$ cat src/rtl/multiplier_datapath_32bit_if.sv
// Command/status bundle between the multiplier control FSM and the shift-add datapath.
// The master drives commands and operands; the slave returns status and the product.
interface multiplier_datapath_32bit_if #(
    parameter int unsigned WIDTH = 32
);
    logic                 load;
    logic                 add_en;
    logic                 shift_en;
    logic [WIDTH-1:0]     multiplicand_in;
    logic [WIDTH-1:0]     multiplier_in;
    logic                 lsb;
    logic                 lt;
    logic [2*WIDTH-1:0]   product;

    modport master (
        output load,
        output add_en,
        output shift_en,
        output multiplicand_in,
        output multiplier_in,
        input  lsb,
        input  lt,
        input  product
    );

    modport slave (
        input  load,
        input  add_en,
        input  shift_en,
        input  multiplicand_in,
        input  multiplier_in,
        output lsb,
        output lt,
        output product
    );
endinterface

$ cat src/rtl/multiplier_datapath_32bit.sv
// Shift-add datapath for the sequential multiplier: multiplicand, product/multiplier
// register, add carry and a saturating iteration counter driven by load/add/shift commands.
module multiplier_datapath_32bit #(
    parameter int unsigned WIDTH = 32
) (
    input  logic                          clk,
    input  logic                          rst,
    multiplier_datapath_32bit_if.slave    bus
);
    localparam int unsigned CntW = $clog2(WIDTH) + 1;
    localparam logic [CntW-1:0] CountMax = CntW'(WIDTH);

    logic [WIDTH-1:0]   mcand_q, mcand_d;
    logic [2*WIDTH-1:0] product_q, product_d;
    logic               carry_q, carry_d;
    logic [CntW-1:0]    count_q, count_d;
    logic [WIDTH:0]     sum;
    logic               active;

    assign active = (count_q < CountMax);
    assign sum    = {1'b0, product_q[2*WIDTH-1:WIDTH]} + {1'b0, mcand_q};

    always_comb begin
        mcand_d   = mcand_q;
        product_d = product_q;
        carry_d   = carry_q;
        count_d   = count_q;
        if (bus.load) begin
            mcand_d   = bus.multiplicand_in;
            product_d = {{WIDTH{1'b0}}, bus.multiplier_in};
            carry_d   = 1'b0;
            count_d   = '0;
        end else if (active) begin
            unique case ({bus.add_en, bus.shift_en})
                2'b10: begin
                    // Carry is parked until the next shift consumes it.
                    product_d[2*WIDTH-1:WIDTH] = sum[WIDTH-1:0];
                    carry_d                    = sum[WIDTH];
                end
                2'b01: begin
                    product_d = {carry_q, product_q[2*WIDTH-1:1]};
                    carry_d   = 1'b0;
                    count_d   = count_q + 1'b1;
                end
                2'b11: begin
                    product_d = {sum, product_q[WIDTH-1:1]};
                    carry_d   = 1'b0;
                    count_d   = count_q + 1'b1;
                end
                default: ;
            endcase
        end
    end

    always_ff @(posedge clk) begin
        if (rst) begin
            mcand_q   <= '0;
            product_q <= '0;
            carry_q   <= 1'b0;
            count_q   <= '0;
        end else begin
            mcand_q   <= mcand_d;
            product_q <= product_d;
            carry_q   <= carry_d;
            count_q   <= count_d;
        end
    end

    // Status is decoded from registered state only, never from the commands.
    assign bus.lsb     = product_q[0];
    assign bus.lt      = active;
    assign bus.product = product_q;

    count_never_exceeds_width : assert property (@(posedge clk) count_q <= CountMax);
endmodule
$ cat src/flat_wrapper.sv
// flat-port wrapper written by rule: the top's interface ports become plain ports
module multiplier_datapath_32bit_flat 
#(
    parameter int unsigned WIDTH = 32
)
  (clk, rst, bus_load, bus_add_en, bus_shift_en, bus_multiplicand_in, bus_multiplier_in, bus_lsb, bus_lt, bus_product);
  multiplier_datapath_32bit_if #(.WIDTH(WIDTH)) bus_i ();
  input  logic clk;
  input  logic rst;
  input wire logic [$bits(bus_i.load)-1:0] bus_load;
  input wire logic [$bits(bus_i.add_en)-1:0] bus_add_en;
  input wire logic [$bits(bus_i.shift_en)-1:0] bus_shift_en;
  input wire logic [$bits(bus_i.multiplicand_in)-1:0] bus_multiplicand_in;
  input wire logic [$bits(bus_i.multiplier_in)-1:0] bus_multiplier_in;
  output wire logic [$bits(bus_i.lsb)-1:0] bus_lsb;
  output wire logic [$bits(bus_i.lt)-1:0] bus_lt;
  output wire logic [$bits(bus_i.product)-1:0] bus_product;
  assign bus_i.load = bus_load;
  assign bus_i.add_en = bus_add_en;
  assign bus_i.shift_en = bus_shift_en;
  assign bus_i.multiplicand_in = bus_multiplicand_in;
  assign bus_i.multiplier_in = bus_multiplier_in;
  assign bus_lsb = bus_i.lsb;
  assign bus_lt = bus_i.lt;
  assign bus_product = bus_i.product;
  multiplier_datapath_32bit #(.WIDTH(WIDTH)) u_core (.clk(clk), .rst(rst), .bus(bus_i));
endmodule
$ cat config.mk
export PLATFORM = asap7
export DESIGN_NAME = multiplier_datapath_32bit_flat
export DESIGN_NICKNAME = d
export VERILOG_FILES = /design/src/rtl/multiplier_datapath_32bit_if.sv /design/src/rtl/multiplier_datapath_32bit.sv /design/src/flat_wrapper.sv
export SDC_FILE = /design/constraint.sdc
export NUM_CORES = 1
export LEC_CHECK = 0
export ABC_CLOCK_PERIOD_IN_PS = 825
export BUFFER_PORTS_ARGS = -buffer_cell BUFx2_ASAP7_75t_R
export CORE_MARGIN = 1
export CORE_UTILIZATION = 64
export CORNER = BC
export CTS_BUF_LIST = BUFx4_ASAP7_75t_R
export CTS_CLUSTER_DIAMETER = 30
export DETAILED_ROUTE_END_ITERATION = 16
export GPL_ROUTABILITY_DRIVEN = 0
export PLACE_DENSITY_LB_ADDON = 0.25
export RECOVER_POWER = 25
export SYNTH_ARGS = -nofsm -noshare
export SYNTH_HDL_FRONTEND = slang
export SYNTH_SLANG_ARGS = --single-unit
$ cat constraint.sdc
# times in ps, capacitances in fF
create_clock -name clk -period 825 [get_ports clk]
set_input_delay 41.25 -clock clk [delete_from_list [all_inputs] [get_ports clk]]
set_output_delay 41.25 -clock clk [all_outputs]
set_load 2 [all_outputs]
==> flow_summary.json, run 1 <==
{
  "status": "completed",
  "dpl.hpwl_um": 1600,
  "crit_arrival_ps": 380,
  "initial_core_util": 0.652,
  "rsz0062_at_grt": "false",
  "pin_count": 135,
  "synth_flop_cell": "DFFHQNx1",
  "leakage_uw": 0.0790,
  "clkLatencyLatePin_ps": 51,
  "hold_viol_final": 0,
  "power_uw": 466,
  "slowest_delay_ps": 121,
  "ant_nets": 0,
  "drv_cap": 0,
  "fmaxAchievable_mhz": 2960,
  "critPathMaxFanout": 64,
  "fin_hold_ws_ps": 7.45,
  "cts_inserted_buffers": 9,
  "p_per_area_mw_per_mm2": 3880,
  "setup_viol_count_final": 0,
  "crit_family": "simple AND/OR/NAND/NOR gates",
  "max_slew_margin": 0.230,
  "cts_setup_buffers": 0,
  "synthCells": 893,
  "rows": 48,
  "worstMarginPinSlew_ps": 246,
  "yosysSeqAreaShare": 0.272,
  "first_global_vias": 7523,
  "synth_area_leaders": "DFFHQNx1, OA211x2, NAND2x1",
  "core_um2": 169,
  "drc": 0,
  "syn_to_final_growth_pct": 8.81,
  "hold_class": "primary input to flop",
  "die_w_um": 15.1,
  "nets": 1048,
  "synth.avg_cell_area_um2": 0.124,
  "synthDistinctLibCells": 38,
  "via_per_inst": 7.64,
  "die_h_um": 15.1,
  "cts_hold_buf": 0,
  "crit_slowest_cell": "NAND2x2",
  "grt_usage": 0.115,
  "antenna_cells": 0,
  "cts_tree": "done",
  "grt_pass1_wl_um": 3480,
  "register_area_um2": 30.0,
  "wl_per_cell_um": 2.04,
  "post-synth-top-area-cell": "DFFHQNx1",
  "io_buffers": 134,
  "multi_input_area_um2": 72.0,
  "period_share": 0.409,
  "fin_ws_ps": 487,
  "dp_cells": 1063,
  "clock_path_buffers": 2,
  "dr.pass1.iters": 4,
  "instances_no_fill": 1079,
  "ir_drop_v": 0.00122,
  "path_class": "flop to flop",
  "path_cells": "NAND2x2 -> OR3x1 -> OR2x2 -> XOR2x2 -> AND2x2",
  "yosys.area.top_type_share": 0.272,
  "crit_buf_inv": 0,
  "pre_cts_slack_ps": 484,
  "die-area_um2": 229,
  "skew_ps": 4.46,
  "cts_root_buf": "BUFx4",
  "h-tree-depth": 3,
  "fin_setup_tns_ps": 0,
  "nFillCells": 948,
  "period_needed_ps": 338,
  "drt_iter0_drc": 221,
  "ctsResizeCount": 0,
  "drive_gt1_frac": 0.496,
  "critPathLaunchType": "flop",
  "cts_num_sinks": 103,
  "cp-end-kind": "flop",
  "grt.overflow.total": 0,
  "wl_um": 2200,
  "synth.net_count": 963,
  "grt_max_degree": 65,
  "slew_violations": 0,
  "synthesis.area_um2": 110,
  "synth-seq-cells": 103,
  "yosys_warnings": 1,
  "crit_required_ps": 868,
  "vias": 8248,
  "ys_async_sr_fraction": 0,
  "clkTransAtPathRegs_ps": 25
}
## state kept, by name (all words and copies together) (netlist names)
register,cells
u_core.bus.product,64
u_core.carry_q,1
u_core.count_q,6
u_core.mcand_q,32
## area by class of cell
cell class	count	area share
multi-input combinational	640	0.599
sequential	103	0.250
timing repair buffer	136	0.0828
inverter	88	0.0320
tap	96	0.0233
clock buffer	9	0.00765
clock inverter	7	0.00498
## layer usage
metal  up-vias  track usage  routed length (µm)
M1        3254            -                   -
M2        4440        0.245                 774
M3         476        0.235                1090
M4          78       0.0490                 263
M5           0       0.0308                  66
M6           0            0                   0
M7           -            0                   0
## final timing paths
check / slack [ps] / start / to / cells past startpoint
hold reg to reg: 46 / u_core.count_q[4]$_SDFFE_PP0P_ / u_core.count_q[4]$_SDFFE_PP0P_ / 2
setup reg to reg: 487 / u_core.count_q[5]$_SDFFE_PP0P_ / u_core.count_q[3]$_SDFFE_PP0P_ / 5
setup / recovery: 487 / u_core.count_q[5]$_SDFFE_PP0P_ / u_core.count_q[3]$_SDFFE_PP0P_ / 5
hold / removal: 7 / bus_multiplicand_in[28] / u_core.mcand_q[28]$_SDFFE_PP0P_ / 2
## metrics by stage
step                      area, µm²   util
after global placement          119  0.700
after floorplan                 110      -
after CTS                       120  0.709
after global routing            120  0.709
after detailed placement        119  0.700
final                           120  0.709
## synth_stat cells (3+ instances only)
cell type  instances
AND2x2            77
AND3x1            11
AND4x1             7
AO211x2            3
AO21x1            66
AO221x1           17
AO22x1            11
AO32x1             3
AOI211x1          11
AOI21x1           15
AOI221x1          10
BUFx2             61
DFFHQNx1         103
INVx1             88
MAJx2             28
NAND2x1           91
NAND3x1            3
NOR2x1            14
OA211x2           76
OA21x2            30
OA22x2             4
OA31x2             4
OAI21x1           12
OR2x2             39
OR3x1             17
OR4x1             10
XNOR2x2           41
XOR2x2            28
## cell usage in the layout, fill, tap and decap left out, types with 17 or more instances in the layout
cell / instances
NAND2x1: 90
INVx1: 88
XNOR2x2: 41
XOR2x2: 28
BUFx2: 134
MAJx2: 28
OA21x2: 30
OA211x2: 76
OR3x1: 17
AO21x1: 66
AND2x2: 77
OR2x2: 39
AO221x1: 17
DFFHQNx1: 103
## where the power goes
group	internal (µW)	total, µW	switching (µW)	leakage [µW]
clock	31.8	103	71.0	0.00113
sequential	200	218	17.4	0.0166
combinational	80.1	145	65.3	0.0613
## kinds of logic after synthesis
family,Yosys count,synth area share
compound gates,268,0.293
xor+xnor,69,0.100
fa+ha+maj,29,0.0351
buf+inv,150,0.0765
flops,103,0.272
simple gates,274,0.223
No activity file was read; power rests on OpenSTA's default activity.
==> run 2, diff against run 1 <==
ABC_CLOCK_PERIOD_IN_PS = 330   (was 825)
CORE_UTILIZATION = 59   (was 64)
clock period = 330 ps   (was 825 ps; I/O delays follow)
==> run 2 against run 1 <==
  * Power rose to 2.6 times the previous value
  * Combinational power rose to 2.8 times the previous value
  * Fmax up 11%
  * Largest power group unchanged
  * Routed wire length up 12%
  * Sequential share of layout area down 2.0 points
  * Global-route usage up 0.64 points
  * Via count up 8.7%
  * Non-clock buffer count up 141
==> flow_summary.json, run 2 (synthesis results as in run 1) <==
{
  "worstMarginPinSlew_ps": 117,
  "pin_count": 135,
  "ctsResizeCount": 0,
  "critPathLaunchType": "flop",
  "switching_share": 0.326,
  "nets": 1189,
  "cts_setup_buffers": 0,
  "vias": 8969,
  "ir_drop_v": 0.00316,
  "h-tree-depth": 3,
  "max_slew_margin": 0.634,
  "p_per_area_mw_per_mm2": 9160,
  "clkPwrFrac": 0.211,
  "setup_viol_count_final": 0,
  "initial_core_util": 0.601,
  "path_class": "flop to flop",
  "design_area_um2": 131,
  "layout_commonest_cell": "BUFx2",
  "nFillCells": 990,
  "syn_to_final_growth_pct": 18.4,
  "register_area_um2": 30.0,
  "antenna_cells": 0,
  "cts_hold_buf": 129,
  "rows": 50,
  "cts_inserted_buffers": 9,
  "drt_iter0_drc": 334,
  "grt_busiest_layer": "M2",
  "die_h_um": 15.7,
  "fmaxAchievable_mhz": 3300,
  "period_needed_ps": 303,
  "cts_num_sinks": 103,
  "p_int_uw": 807,
  "hold_viol_final": 0,
  "hold_class": "primary input to flop",
  "first_global_vias": 8485,
  "fin_setup_tns_ps": 0,
  "wl_per_cell_um": 2.01,
  "largest_register_ff_count": 64,
  "dr.pass1.iters": 4,
  "drv_cap": 0,
  "grt_util_m3": 0.244,
  "die-area_um2": 246,
  "grt_max_degree": 65,
  "period_share": 0.919,
  "via_per_inst": 7.33,
  "die_w_um": 15.7,
  "post_dp_cell_area_um2": 120,
  "io_buffers": 134,
  "cts_tree": "done",
  "drc": 0,
  "dpl.hpwl_um": 1690,
  "m2_usage": 0.264,
  "grt_usage": 0.121,
  "ant_nets": 0,
  "leakage_uw": 0.0858,
  "multi_input_area_um2": 72.0,
  "rsz0062_at_grt": "false",
  "slew_violations": 0,
  "final_cell_mix": "BUFx2, DFFHQNx1, NAND2x1",
  "crit_arrival_ps": 342,
  "core_um2": 184,
  "cp-end-kind": "flop",
  "grt_pass1_wl_um": 3940,
  "clkLatencyLatePin_ps": 52,
  "critPathMaxFanout": 9,
  "status": "completed",
  "cts_root_buf": "BUFx4",
  "crit_required_ps": 369,
  "grtUsagem4": 0.0451,
  "p_comb_frac": 0.335,
  "clkTransAtPathRegs_ps": 25,
  "p_sw_uw": 390,
  "wl_um": 2470,
  "clock_path_buffers": 2,
  "drive_gt1_frac": 0.560,
  "grt.overflow.total": 0,
  "skew_ps": 4.23,
  "p_seq_frac": 0.454
}
-- run 2: worst paths after layout --
check / from / endpoint / slack (ps) / cells after the start
setup / recovery: u_core.bus.product[34]$_SDFFE_PP0P_ / u_core.bus.product[52]$_SDFFE_PP0P_ / 27 / 9
hold / removal: bus_multiplicand_in[22] / u_core.mcand_q[22]$_SDFFE_PP0P_ / 6 / 4
setup reg to reg: u_core.bus.product[34]$_SDFFE_PP0P_ / u_core.bus.product[52]$_SDFFE_PP0P_ / 27 / 9
hold reg to reg: u_core.count_q[2]$_SDFFE_PP0P_ / u_core.count_q[2]$_SDFFE_PP0P_ / 46 / 2
-- run 2: final cells by class --
type / count / area share
multi-input combinational: 640 / 0.551
clock inverter: 6 / 0.00346
tap: 100 / 0.0223
sequential: 103 / 0.230
inverter: 88 / 0.0296
timing repair buffer: 277 / 0.156
clock buffer: 10 / 0.00781
-- run 2: metrics by stage --
step	utilization	setup WS [ps]	total power, µW	hold slack (ps)	std cells
after floorplan	-	40.9	863	27.2	893
after global placement	0.652	33.3	922	38.6	1079
after detailed placement	0.652	28.8	924	38.7	1079
after CTS	0.712	28.7	1190	5.62	1224
after global routing	0.712	19.1	1230	2.16	1224
final	0.712	26.6	1200	6.01	1224
-- run 2: power by group through the flow --
stage / sequential, µW / clock (µW) / combinational (µW)
final: 543 / 253 / 401
after CTS: 543 / 255 / 397
after detailed placement: 561 / 0 / 363
after floorplan: 547 / 0 / 315
after global routing: 546 / 267 / 415
after global placement: 560 / 0 / 362
-- run 2: metal layers --
layer,wire length (µm),part of all wire
M2,879,0.36
M7,0,0
M5,96,0.039
M3,1190,0.48
M4,300,0.12
M6,0,0
-- run 2: critical path, cell delays in order, from the launching register on --
cell      delay, ps
DFFHQNx1         58
OA222x2          35
OR5x1            36
OA211x2          32
OA211x2          27
OA221x2          30
OA21x2           21
XOR2x2           20
OA22x2           18
AOI221x1         11
==> run 3, diff against run 2 <==
CORE_UTILIZATION = 37   (was 59)
==> run 3 against run 2 <==
  * Core utilization is 26 points lower
  * Via count is 1.2% lower
  * Critical path type unchanged
  * Final cell count is 2.3% higher
==> flow_summary.json, run 3 (synthesis results as in run 1) <==
{
  "hold_viol_final": 0,
  "fin_setup_tns_ps": 0,
  "io_buffers": 134,
  "clock_path_buffers": 2,
  "nets": 1191,
  "pin_count": 135,
  "crit_required_ps": 371,
  "die_w_um": 19.3,
  "antenna_cells": 0,
  "drv_cap": 0,
  "grt_pass1_wl_um": 4140,
  "period_share": 0.922,
  "cts_num_sinks": 103,
  "clkTransAtPathRegs_ps": 27,
  "drt_iter0_drc": 182,
  "layout_commonest_cell": "BUFx2",
  "design_area_um2": 132,
  "die_h_um": 19.3,
  "worstMarginPinSlew_ps": 159,
  "rows": 63,
  "vias": 8860,
  "period_needed_ps": 304,
  "crit_arrival_ps": 345,
  "grt.overflow.total": 0,
  "slowest_delay_ps": 56,
  "wl_um": 2640,
  "path_class": "flop to flop",
  "critPathLaunchType": "flop",
  "fmaxAchievable_mhz": 3290,
  "crit_buf_inv": 0,
  "wl_per_cell_um": 2.11,
  "post_dp_cell_area_um2": 121,
  "crit_slowest_cell": "DFFHQNx1",
  "critPathMaxFanout": 6,
  "status": "completed",
  "instances_no_fill": 1252,
  "cts_inserted_buffers": 9,
  "ant_nets": 0,
  "dr.pass1.iters": 4,
  "cp-end-kind": "flop",
  "ir_drop_v": 0.00279,
  "grt_usage": 0.0873,
  "via_per_inst": 7.08,
  "nFillCells": 1557,
  "skew_ps": 5.16,
  "slew_violations": 0,
  "grt_max_degree": 63,
  "cts_root_buf": "BUFx4",
  "cts_tree": "done",
  "dpl.hpwl_um": 1880,
  "ctsResizeCount": 0,
  "path_cells": "OA211x2 -> OR5x1 -> OA211x2 -> OA211x2 -> OA221x2 -> OA21x2 -> XOR2x2 -> OA22x2 -> AOI221x1",
  "drc": 0,
  "max_slew_margin": 0.504,
  "largest_register_ff_count": 64,
  "crit_family": "compound AO/OA/AOI/OAI gates",
  "h-tree-depth": 3,
  "clkLatencyLatePin_ps": 53,
  "core_um2": 293,
  "first_global_vias": 8431,
  "final_cell_mix": "BUFx2, DFFHQNx1, NAND2x1",
  "initial_core_util": 0.377,
  "post-route-util": 0.451,
  "drive_gt1_frac": 0.560,
  "dp_cells": 1107,
  "path_common_cell": "OA211x2",
  "die-area_um2": 371,
  "rsz0062_at_grt": "false",
  "hold_class": "primary input to flop",
  "setup_viol_count_final": 0,
  "leakage_uw": 0.0861,
  "p_per_area_mw_per_mm2": 9260,
  "syn_to_final_growth_pct": 19.7
}
==> run 3: repair_timing <==
item / 4_1_cts / 5_1_grt
setup buffers: 0 / 0
endpoints found under the hold margin: 70 / 0
hold buffers: 129 / 0
==> run 3: layout make-up <==
| cell class | count | area [µm²] | area share |
|---|---|---|---|
| repair buffers | 279 | 20.6 | 0.156 |
| inverters | 88 | 3.85 | 0.0291 |
| clock buffers | 9 | 0.919 | 0.00695 |
| flip-flops and latches | 103 | 30.0 | 0.227 |
| well taps | 126 | 3.67 | 0.0278 |
| clock inverters | 7 | 1.14 | 0.00860 |
| multi-input cells | 640 | 72.0 | 0.545 |
==> run 3: tightest hold or removal path: cells and delay by family <==
kind | cells | cell delay, ps
AO/OA/AOI/OAI | 1 | 21
buffers and inverters | 3 | 34
==> run 3: final timing paths <==
| path | cells after the start | endpoint | slack, ps | start |
|---|---|---|---|---|
| max | 9 | u_core.bus.product[52]$_SDFFE_PP0P_ | 26 | u_core.bus.product[33]$_SDFFE_PP0P_ |
| min | 4 | u_core.mcand_q[22]$_SDFFE_PP0P_ | 4 | bus_multiplicand_in[22] |
| max reg2reg | 9 | u_core.bus.product[52]$_SDFFE_PP0P_ | 26 | u_core.bus.product[33]$_SDFFE_PP0P_ |
| min reg2reg | 2 | u_core.count_q[1]$_SDFFE_PP0P_ | 46 | u_core.count_q[1]$_SDFFE_PP0P_ |
==> run 3: report_power, final <==
group / switching, µW / internal (µW)
logic: 178 / 226
registers: 41.4 / 500
clock network: 193 / 85.4
==> run 3: layer usage <==
| metal | wire length [µm] | track usage |
|---|---|---|
| M5 | 67 | 0.0184 |
| M7 | 0 | 0 |
| M4 | 262 | 0.0382 |
| M3 | 1270 | 0.177 |
| M2 | 1040 | 0.192 |
| M6 | 0 | 0 |
==> run 3: per-stage QoR <==
| stage | setup WS (ps) | power [µW] | hold WS, ps |
|---|---|---|---|
| 3_3_place_gp | 31.0 | 930 | 38.8 |
| 5_1_grt | 20.5 | 1260 | 0.800 |
| 3_5_place_dp | 28.1 | 929 | 38.8 |
| 6_report | 25.8 | 1220 | 4.27 |
| 2_1_floorplan | 40.9 | 863 | 27.2 |
| 4_1_cts | 27.7 | 1230 | 1.83 |
